**src/rtl/mcu_window_router.sv**
```systemverilog
// Line-memory router for the convolution datapath: round-robin bank load, rotating 3-row
// convolver windows with write-back, and a valid/ready drain port. All outputs registered.
module mcu_window_router #(
  parameter int unsigned N           = 2,
  parameter int unsigned BITS_IMAGEN = 11,
  parameter int unsigned BITS_DATA   = BITS_IMAGEN
) (
  input  logic                         i_CLK,
  input  logic                         i_reset,
  input  logic [1:0]                   i_cmd,
  input  logic                         i_cmd_valid,
  input  logic                         i_valid,
  input  logic [BITS_DATA-1:0]         i_Data,
  input  logic [(N+2)*BITS_IMAGEN-1:0] i_MemData,
  input  logic [N*BITS_IMAGEN-1:0]     i_DataConv,
  input  logic                         i_advance,
  input  logic                         i_ready,
  output logic [(N+2)*BITS_IMAGEN-1:0] o_MemData,
  output logic [N+1:0]                 o_MemWe,
  output logic [3*N*BITS_IMAGEN-1:0]   o_DataConv,
  output logic                         o_conv_valid,
  output logic [BITS_DATA-1:0]         o_Data,
  output logic                         o_valid,
  output logic [1:0]                   o_state
);

  localparam int unsigned M    = N + 2;
  localparam int unsigned W    = BITS_IMAGEN;
  localparam int unsigned PtrW = $clog2(M);

  typedef enum logic [1:0] {
    StIdle  = 2'b00,
    StLoad  = 2'b01,
    StRun   = 2'b10,
    StDrain = 2'b11
  } state_e;

  state_e                 state_q, state_d;
  logic [PtrW-1:0]        load_ptr_q, load_ptr_d;
  logic [PtrW-1:0]        rot_q, rot_d;
  logic [PtrW-1:0]        rd_ptr_q, rd_ptr_d;
  logic [M*W-1:0]         mem_data_q, mem_data_d;
  logic [M-1:0]           mem_we_q, mem_we_d;
  logic [3*N*W-1:0]       conv_q, conv_d;
  logic                   conv_valid_q, conv_valid_d;
  logic [BITS_DATA-1:0]   data_q, data_d;
  logic                   valid_q, valid_d;

  // Bank index base+off with a single explicit wrap; off never exceeds M-1.
  function automatic int unsigned bank_idx(input logic [PtrW-1:0] base, input int unsigned off);
    int unsigned s;
    s = 32'(base) + off;
    if (s >= M) s = s - M;
    return s;
  endfunction

  function automatic logic [PtrW-1:0] ptr_inc(input logic [PtrW-1:0] p);
    return (p == PtrW'(M - 1)) ? '0 : p + PtrW'(1);
  endfunction

  always_comb begin
    int unsigned b0, b1, b2, lp, rp;
    state_d      = state_q;
    load_ptr_d   = load_ptr_q;
    rot_d        = rot_q;
    rd_ptr_d     = rd_ptr_q;
    mem_data_d   = '0;
    mem_we_d     = '0;
    conv_d       = conv_q;
    conv_valid_d = 1'b0;
    data_d       = data_q;
    valid_d      = 1'b0;
    b0           = 0;
    b1           = 0;
    b2           = 0;
    lp           = 32'(load_ptr_q);
    rp           = 32'(rd_ptr_q);

    unique case (state_q)
      StIdle: ;
      StLoad: begin
        if (i_valid) begin
          mem_we_d[lp]           = 1'b1;
          mem_data_d[lp*W +: W]  = W'(i_Data);
          load_ptr_d             = ptr_inc(load_ptr_q);
        end
      end
      StRun: begin
        if (i_valid) begin
          for (int unsigned k = 0; k < N; k++) begin
            b0 = bank_idx(rot_q, k);
            b1 = bank_idx(rot_q, k + 1);
            b2 = bank_idx(rot_q, k + 2);
            conv_d[(3*k)*W   +: W] = i_MemData[b0*W +: W];
            conv_d[(3*k+1)*W +: W] = i_MemData[b1*W +: W];
            conv_d[(3*k+2)*W +: W] = i_MemData[b2*W +: W];
            mem_we_d[b0]           = 1'b1;
            mem_data_d[b0*W +: W]  = i_DataConv[k*W +: W];
          end
          conv_valid_d = 1'b1;
        end
        if (i_advance) rot_d = PtrW'(bank_idx(rot_q, N));
      end
      StDrain: begin
        valid_d = valid_q;
        if (!valid_q || i_ready) begin
          data_d   = i_MemData[rp*W +: BITS_DATA];
          valid_d  = 1'b1;
          rd_ptr_d = ptr_inc(rd_ptr_q);
        end
      end
      default: ;
    endcase

    // A command takes effect next cycle; any command drops o_valid since either
    // DRAIN is left or re-entered with a fresh pointer.
    if (i_cmd_valid) begin
      state_d = state_e'(i_cmd);
      valid_d = 1'b0;
      unique case (state_e'(i_cmd))
        StLoad:  load_ptr_d = '0;
        StRun:   rot_d      = '0;
        StDrain: rd_ptr_d   = '0;
        default: ;
      endcase
    end
  end

  always_ff @(posedge i_CLK or posedge i_reset) begin
    if (i_reset) begin
      state_q      <= StIdle;
      load_ptr_q   <= '0;
      rot_q        <= '0;
      rd_ptr_q     <= '0;
      mem_data_q   <= '0;
      mem_we_q     <= '0;
      conv_q       <= '0;
      conv_valid_q <= 1'b0;
      data_q       <= '0;
      valid_q      <= 1'b0;
    end else begin
      state_q      <= state_d;
      load_ptr_q   <= load_ptr_d;
      rot_q        <= rot_d;
      rd_ptr_q     <= rd_ptr_d;
      mem_data_q   <= mem_data_d;
      mem_we_q     <= mem_we_d;
      conv_q       <= conv_d;
      conv_valid_q <= conv_valid_d;
      data_q       <= data_d;
      valid_q      <= valid_d;
    end
  end

  assign o_MemData    = mem_data_q;
  assign o_MemWe      = mem_we_q;
  assign o_DataConv   = conv_q;
  assign o_conv_valid = conv_valid_q;
  assign o_Data       = data_q;
  assign o_valid      = valid_q;
  assign o_state      = state_q;

endmodule

```
**config.mk**
```make
export PLATFORM = asap7
export DESIGN_NAME = mcu_window_router
export DESIGN_NICKNAME = d
export VERILOG_FILES = /design/src/rtl/mcu_window_router.sv
export SDC_FILE = /design/constraint.sdc
export NUM_CORES = 1
export LEC_CHECK = 0
export BUFFER_PORTS_ARGS = -buffer_cell BUFx2_ASAP7_75t_R
export CORE_ASPECT_RATIO = 0.7
export CORE_UTILIZATION = 50
export CORNER = TC
export DETAILED_ROUTE_END_ITERATION = 7
export PLACE_DENSITY = 0.85
export SYNTH_ARGS = -nofsm -noshare
export SYNTH_HDL_FRONTEND = slang
export SYNTH_SLANG_ARGS = --single-unit
```
**constraint.sdc**
```tcl
# times in ps, capacitances in fF
create_clock -name i_CLK -period 560 [get_ports i_CLK]
set_input_delay 84 -clock i_CLK [delete_from_list [all_inputs] [get_ports i_CLK]]
set_output_delay 84 -clock i_CLK [all_outputs]
set_load 2 [all_outputs]
```
* Yosys cells after proc, flatten, opt, wreduce, memory -nomap -nowiden
Cells that the tools add are included.
** Cells by class
- $add $sub $neg :: 12
- Multipliers :: 6
- Div/mod/pow operators :: 0
- Order comparisons :: 10
- Equality and inequality tests :: 9
- Shift-type cells :: 11
- Multiplexer cells :: 44
- Bitwise operators :: 3
- Reduce and logical (&&, ||, !) cells :: 7
** Operator list (number)
- 32-bit two-way mux :: 12
- 44-bit by 33-bit indexed part select with 11-bit output :: 4
- 11-bit by 34-bit variable shift with 44-bit output (first input constant) :: 3
- 11-bit by 34-bit indexed part select with 44-bit output :: 3
- 32-bit by 4-bit multiplier with 32-bit output (second input constant) :: 4
- 44-bit bitwise AND :: 2
- 44-bit two-way mux :: 2
- 44-bit case mux with 2 select lines :: 1
- 32-bit negator with 34-bit output :: 2
- 32-bit by 1-bit greater-or-equal comparator with 1-bit output (second input constant) :: 2
- 32-bit by 3-bit < comparator with 1-bit output (second input constant) :: 2
- 44-bit bitwise mux :: 1
- 44-bit by 7-bit indexed part select with 11-bit output :: 1
- 6-bit negator with 34-bit output :: 1
- 2-bit two-way mux :: 14
- 2-bit == test (second input constant) :: 6
- 2-bit by 4-bit multiplier with 6-bit output (second input constant) :: 2
- 3-bit by 3-bit subtractor with 4-bit output (second input constant) :: 3
- 3-bit greater-or-equal comparator (second input constant) :: 3
- 1-bit two-way mux :: 8
- 4-bit two-way mux :: 2
- 4-bit case mux with 2 select lines :: 1
- 2-bit by 2-bit adder with 3-bit output (second input constant) :: 2
- 1-bit demux with 2-bit select :: 3
- other kinds (13) :: 18
** Word-level totals
- Bits in registers :: 135
- Latch bits :: 0
- Memory bits (writable) :: 0
- ROM bits :: 0
- Input bits :: 85
- Output and inout port bits :: 129
- Memories kept :: 0

* Depth between registers and ports, before layout
Gate-level depths: netlist (run 1).
- Depth in word-level cells :: 12
- Depth in mapped cells :: 8
- Mapped depth without buffers :: 4

* Worst setup path before layout (run 1)
OpenSTA, ideal clock, no wires.
- Path kind :: register to output
- Start point :: register state_q[1] (netlist: o_state[1])
- End point :: output port o_state[1]
- Arrival :: 161.8 ps
- Slack :: 314.2 ps
- Cell stages (with the launch flop) :: 5
- Cells stage by stage :: DFFASRHQNx1 > BUFx3 > INVx1 > BUFx3 > BUFx3
** RTL lines
- start, declared :: RTL line 38 : state_e state_q, state_d;
- start signal, assigned :: RTL line 131 : state_q <= StIdle;
- start signal, assigned :: RTL line 142 : state_q <= state_d;
- end, declared :: RTL line 24 : output logic [1:0] o_state
No word-level cell between the ends.

* Worst setup path in the final report (run 1)
- Start point :: register state_q[1] (netlist: o_state[1])
- End point :: output port o_state[1]
No word-level cell between the ends.

==> results of run 1 <==
Yosys cell counts (6+ instances only):
cell type,n
AND2x2,68
AO211x2,22
AO21x1,47
AO31x2,57
AO32x1,17
AO32x2,27
BUFx2,65
BUFx3,6
DFFASRHQNx1,112
INVx1,117
OA21x2,58
OR3x1,6
routing by layer:
metal  global-route usage  vias up  wire length, um
M1                      -     2545                -
M2                 0.2611     3822              814
M3                 0.2004      656             1029
M4                0.04954      163              352
M5                0.04893        0              179
M6                      0        0                0
M7                      0        -                0
stage by stage:
step / hold slack, ps / util
3_5_place_dp: 77.69 / 0.6066
5_1_grt: 26.76 / 0.6143
6_report: 32.70 / 0.6143
4_1_cts: 31.38 / 0.6143
3_3_place_gp: 77.29 / 0.6066
2_1_floorplan: 82.30 / -
sequential cells by signal (all words and copies together) (netlist names):
| name | cells |
|---|---|
| o_valid | 1 |
| load_ptr_q | 2 |
| o_MemWe | 4 |
| o_state | 2 |
| o_MemData | 44 |
| o_Data | 11 |
| rd_ptr_q | 2 |
| o_DataConv | 44 |
| rot_q | 1 |
| o_conv_valid | 1 |
area by class of cell:
type / instances / area (sq um)
Fill cell: 976 / 72.51
Clock buffer: 9 / 0.9185
Tie cell: 112 / 4.899
Clock inverter: 5 / 0.5395
Tap cell: 84 / 2.449
Inverter: 119 / 5.351
Multi-Input combinational cell: 324 / 42.70
Timing Repair Buffer: 219 / 16.17
Sequential cell: 112 / 42.46
cells by family after synthesis:
kind of cell,share of synthesized area
other,0.0004522
AO/OA/AOI/OAI,0.3548
flip-flops,0.4390
AND/OR/NAND/NOR,0.08667
buffers and inverters,0.1191
power breakdown:
group | switching [uW] | total (uW) | leakage, uW | internal [uW]
clock network | 81.3 | 117 | 0.00176 | 35.3
registers | 26.2 | 284 | 0.0186 | 258
logic | 214 | 423 | 0.0546 | 209
final timing paths:
check                                             from  slack [ps]                    endpoint  cells past startpoint
worst min-delay path                         i_Data[3]          33     o_MemData[14]$_DFF_PP0_                      2
worst max register to register   rd_ptr_q[0]$_DFF_PP0_         180       o_Data[6]$_DFFE_PP0P_                      3
worst min register to register   o_Data[8]$_DFFE_PP0P_          76       o_Data[8]$_DFFE_PP0P_                      3
min in group asynchronous                      i_reset          40     o_MemData[14]$_DFF_PP0_                      2
worst max-delay path            o_state[1]$_DFFE_PP0P_         168                  o_state[1]                      2
max in group asynchronous                      i_reset         397  o_DataConv[34]$_DFFE_PP0P_                      3
==> metrics.md, run 1 <==
| Metric | Value |
|---|---|
| Setup WS post-layout | `between 150 and 200 ps` |
| Unrepaired setup endpoints after global routing | `false` |
| Yosys top cell area share | `0.4390` |
| Lkg Pwr | `about 0.075 uW` |
| Synth async-reset ratio | `1.000` |
| Final ANT Viol Nets | `0` |
| DP HPWL | `1730 um` |
| Most used DFF post-synth | `DFFASRHQNx1` |
| Yosys warning count | `1` |
| CTS Buffer Depth | `2` |
| Placeable Area | `188.0 sq um` |
| Buf/Inv on CP | `2` |
| Residual DRC | `0` |
| Critical-path cell list | `INVx2 > BUFx2` |
| Placement Cell Area | `114.0 sq um` |
| Final Max Tran Viols | `0` |
| Top cells by area, synth | `DFFASRHQNx1 (44%), AO31x2 (14%), AND2x2 (6.2%), OA21x2 (6.1%), AO211x2 (5.3%)` |
| Commonest non-fill, non-tap cell in the layout | `BUFx2` |
| Synthesized netlist cell count | `about 630` |
| Pwr Density | `7136 mW/mm^2` |
| Status | `completed` |
| Routed len/inst | `2.414 um` |
| Die footprint | `253.9 sq um` |
| Peak Freq | `2.554 GHz` |
| CTS Sinks | `112` |
| GRT overflow | `0` |
| Die Y | `13.64 um` |
| Max_cap viols | `0` |
| Setup_tns | `0 ps` |
| Clock latency on the worst-skew pair | `69 ps` |
| Synth Cell Area | `96.72 sq um` |
| Area leader, netlist | `DFFASRHQNx1` |
| Number of global-route vias before repair | `6660` |
| Tightest Hold Check Type | `primary input to flop` |
| Final instance area | `115.5 sq um` |
| Setup Fix Bufs, Post-CTS | `0` |
| Worst path required time | `476 ps` |
| Sequential-to-total area share from yosys stat | `0.4390` |
| P&R area growth vs syn | `19.40%` |
| Slew margin rel. | `0.1926` |
| # diodes | `0` |
| Vias | `7186` |
| DIE WIDTH | `roughly 19 um` |
| Clock transition at path regs | `33 ps` |
| Pin slew with the least headroom to its limit | `258.4 ps` |
| Syn Area/Cell | `around 0.15 sq um` |
| Io pins | `214` |
| TritonCTS Buffers | `9` |
| Final std cells w/o fill | `984` |
| DR vias/cell | `7.303` |
| Critical Path AT | `around 300 ps` |
| Critical path's largest stage delay | `98 ps` |
| Final wirelength | `2375 um` |
| Routability Congestion | `0.6056` |
| Critical setup path kind | `flop to output pin` |
| Unique masters post-synth | `26` |
| Dpl ws | `166.0 ps` |
| Most frequent cells in the layout | `BUFx2 (213), INVx1 (114), DFFASRHQNx1 (112), TIEHIx1 (112), AND2x2 (68)` |
| Largest net degree at the start of global routing | `70` |
| Initial DRC count | `roughly 220` |
| First-pass GRT wire length | `3523 um` |
| Power, Total | `824.1 uW` |
| GRT Overall Usage | `0.1126` |
| Seq cells post-synth | `between 100 and 150` |
| CTS Hold Bufs | `0` |
| Final #Nets | `982` |
| CTS root buf | `BUFx4` |
| Clock skew | `5.897 ps` |
| Period utilization | `0.6992` |
| Number of port buffers | `~210` |
| Placed insts | `970` |
| CTS tree | `built` |
| Hold Fails Final Rpt | `0` |
| CP Launch Type | `flop` |
| Max IR drop VDD | `4.063 mV` |
| DRT Pass-1 Iters | `4` |
| Tmin final | `391.5 ps` |
| Critical path capture point type | `output pin` |
| Initial Util | `0.5145` |
| H-tree levels | `3` |
| Critical-path maximum fanout | `25` |
| Slowest-stage cell, CP | `DFFASRHQNx1` |
| Top Family by Delay on Critical Path | `buffers and inverters` |
| Row count | `42` |
| Post-CTS resize count | `0` |
| # setup viols final | `0` |
| Layout cell share with drive strength beyond 1 | `0.5278` |
(Power assumes the default switching activity.)
==> run 2, diff against run 1 <==
--- a/config.mk
+++ b/config.mk
@@ -7,10 +7,10 @@
 export LEC_CHECK = 0
 export BUFFER_PORTS_ARGS = -buffer_cell BUFx2_ASAP7_75t_R
 export CORE_ASPECT_RATIO = 0.7
-export CORE_UTILIZATION = 50
+export CORE_UTILIZATION = 49
 export CORNER = TC
 export DETAILED_ROUTE_END_ITERATION = 7
-export PLACE_DENSITY = 0.85
+export PLACE_DENSITY = 0.86
 export SYNTH_ARGS = -nofsm -noshare
 export SYNTH_HDL_FRONTEND = slang
 export SYNTH_SLANG_ARGS = --single-unit
==> constraint.sdc (replaced) <==
# times in ps, capacitances in fF
create_clock -name i_CLK -period 350 [get_ports i_CLK]
set_input_delay 52.5 -clock i_CLK [delete_from_list [all_inputs] [get_ports i_CLK]]
set_output_delay 52.5 -clock i_CLK [all_outputs]
set_load 2 [all_outputs]
==> metrics.md, run 2 (synthesized netlist as in run 1, its figures left out) <==
| Metric | Value |
|---|---|
| WHS | `5.535 ps (was 32.70 ps)` |
| Initial Util | `0.4977 (was 0.5145)` |
| Io pins | `214 (unchanged)` |
| M3 Resource Use GR | `0.2025 (was 0.2004)` |
| CTS root buf | `BUFx4 (unchanged)` |
| Critical Path AT | `266 ps (was 308 ps)` |
| Logic pwr share | `0.516 (was 0.514)` |
| GRT busiest layer | `M2 (unchanged)` |
| Clock skew | `5.244 ps (was 5.897 ps)` |
| Slowest-stage cell, CP | `DFFASRHQNx1 (unchanged)` |
| Number of port buffers | `213 (unchanged)` |
| Post-CTS resize count | `0 (unchanged)` |
| Largest net degree at the start of global routing | `70 (unchanged)` |
| Commonest non-fill, non-tap cell in the layout | `BUFx2 (unchanged)` |
| RR Startpoint | `o_state[1]$_DFFE_PP0P_ (was rd_ptr_q[0]$_DFF_PP0_)` |
| Sw Share | `0.3941 (was 0.3904)` |
| Residual DRC | `0 (unchanged)` |
| Routability Congestion | `0.5837 (was 0.6056)` |
| First-pass GRT wire length | `3657 um (was 3523 um)` |
| Vias | `7568 (was 7186)` |
| Worst R2R End | `o_MemData[15]$_DFF_PP0_ (was o_Data[6]$_DFFE_PP0P_)` |
| Final #Nets | `1025 (was 982)` |
| Die Y | `13.75 um (was 13.64 um)` |
| Most frequent cells in the layout | `BUFx2 (248), INVx1 (114), DFFASRHQNx1 (112), TIEHIx1 (112), AND2x2 (68) (was BUFx2 (213), INVx1 (114), DFFASRHQNx1 (112), TIEHIx1 (112), AND2x2 (68))` |
| H-tree levels | `3 (unchanged)` |
| Int Pwr | `832.1 uW (was 502.3 uW)` |
| Final ANT Viol Nets | `0 (unchanged)` |
| Final wirelength | `2472 um (was 2375 um)` |
| DR vias/cell | `7.340 (was 7.303)` |
| Critical-path maximum fanout | `14 (was 25)` |
| CTS Buffer Depth | `2 (unchanged)` |
| Setup slack, reg-to-reg | `79 ps (was 180 ps)` |
| Buf/Inv on CP | `3 (was 2)` |
| CTS tree | `built (unchanged)` |
| Period utilization | `0.9112` |
| DRT Pass-1 Iters | `4 (unchanged)` |
| Row count | `43 (was 42)` |
| Final Max Tran Viols | `0 (unchanged)` |
| DIE WIDTH | `18.79 um (was 18.62 um)` |
| R2R cell count | `4 (was 3)` |
| Pin slew with the least headroom to its limit | `136.3 ps (was 258.4 ps)` |
| Layout cell share with drive strength beyond 1 | `0.5503 (was 0.5278)` |
| Unrepaired setup endpoints after global routing | `false (unchanged)` |
| CTS Sinks | `112 (unchanged)` |
| Initial DRC count | `210 (was 217)` |
| GR Util M4 | `0.05266 (was 0.04954)` |
| Lkg Pwr | `0.07950 uW (was 0.07495 uW)` |
| Tmin final | `318.9 ps` |
| # setup viols final | `0 (unchanged)` |
| Clk pwr share | `0.162 (was 0.141)` |
| TritonCTS Buffers | `9 (unchanged)` |
| Hold depth | `2 (unchanged)` |
| Max_cap viols | `0 (unchanged)` |
| Critical setup path kind | `flop to output pin (unchanged)` |
| # diodes | `0 (unchanged)` |
| Critical path's largest stage delay | `97 ps (was 98 ps)` |
| GRT Overall Usage | `0.1128 (was 0.1126)` |
| Routed len/inst | `2.398 um (was 2.414 um)` |
| CP Launch Type | `flop (unchanged)` |
| CP startpoint | `o_state[1]$_DFFE_PP0P_ (unchanged)` |
| Status | `completed (unchanged)` |
| Die footprint | `258.5 sq um (was 253.9 sq um)` |
| Max IR drop VDD | `3.793 mV (was 4.063 mV)` |
| Slew margin rel. | `0.5740 (was 0.1926)` |
| Net Sw Power | `541.3 uW (was 321.7 uW)` |
| Sequential power share | `0.321 (was 0.345)` |
| Hold Fails Final Rpt | `0 (unchanged)` |
| DP HPWL | `1790 um (was 1730 um)` |
| Peak Freq | `3.136 GHz` |
| Tightest Hold Check Type | `primary input to flop (unchanged)` |
| CTS Hold Bufs | `17 (was 0)` |
| Top Family by Delay on Critical Path | `flip-flops (was buffers and inverters)` |
| Worst path required time | `298 ps (was 476 ps)` |
| Pwr Density | `11430 mW/mm^2 (was 7136 mW/mm^2)` |
| P&R area growth vs syn | `24.28% (was 19.40%)` |
| CP Capture Point | `o_state[1] (unchanged)` |
| M2 usage | `0.2639 (was 0.2611)` |
| Critical-path cell list | `INVx2 > BUFx3 > BUFx2 (was INVx2 > BUFx2)` |
| WP depth | `3 (was 2)` |
| Clock latency on the worst-skew pair | `71 ps (was 69 ps)` |
| GRT overflow | `0 (unchanged)` |
| Number of global-route vias before repair | `6925 (was 6660)` |
| Placeable Area | `194.4 sq um (was 188.0 sq um)` |
| Critical path capture point type | `output pin (unchanged)` |
| Setup Fix Bufs, Post-CTS | `0 (unchanged)` |
| Setup_tns | `0 ps (unchanged)` |
| Clock transition at path regs | `35 ps (was 33 ps)` |
## run 2: worst register-to-register path: stages (launching register included)
cell	delay (ps)
DFFASRHQNx1	97
OR3x1	50
INVx3	46
AO32x1	45
BUFx2	19
## run 2: power by group through the flow
stage	Sequential [uW]	Combinational [uW]	Clock, uW
final	441	709	223
after global placement	450	692	0
after global routing	445	736	235
after floorplan	450	545	0
after detailed placement	452	699	0
after CTS	441	705	224
## run 2: layout make-up
class,instances,area (sq um)
Clock buffer,10,1.123
Clock inverter,6,1.575
Multi-Input combinational cell,324,42.70
Tap cell,86,2.508
Sequential cell,112,42.46
Tie cell,112,4.899
Inverter,119,5.351
Fill cell,924,74.14
Timing Repair Buffer,262,19.60
## run 2: metal layers
layer / vias to the layer above / routed length (um)
M6: 0 / 0
M3: 776 / 1114
M5: 0 / 143
M1: 2633 / -
M7: - / 0
M4: 150 / 418
M2: 4009 / 797
## run 2: metrics by stage
stage                     cells  worst slack, ps  instance area [sq um]  total power (uW)  utilization
after floorplan             743            113.8                  101.6             994.5            -
after global placement      980            96.57                  115.0              1142       0.5915
after detailed placement    980            93.00                  115.0              1151       0.5915
after CTS                  1013            31.75                  118.9              1370       0.6118
after global routing       1031            19.63                  120.2              1416       0.6185
final                      1031            31.10                  120.2              1373       0.6185
## run 2: how the worst min path moves through the flow
stage                                 endpoint  slack (ps)                        from
floorplan               o_MemData[0]$_DFF_PP0_          59                   i_Data[0]
global placement    o_DataConv[58]$_DFFE_PP0P_          78  o_DataConv[58]$_DFFE_PP0P_
detailed placement  o_DataConv[57]$_DFFE_PP0P_          77  o_DataConv[57]$_DFFE_PP0P_
CTS                     o_MemData[6]$_DFF_PP0_         0.3               i_DataConv[6]
global route           o_MemData[25]$_DFF_PP0_         0.1               i_DataConv[3]
finish                 o_MemData[29]$_DFF_PP0_           6               i_DataConv[7]
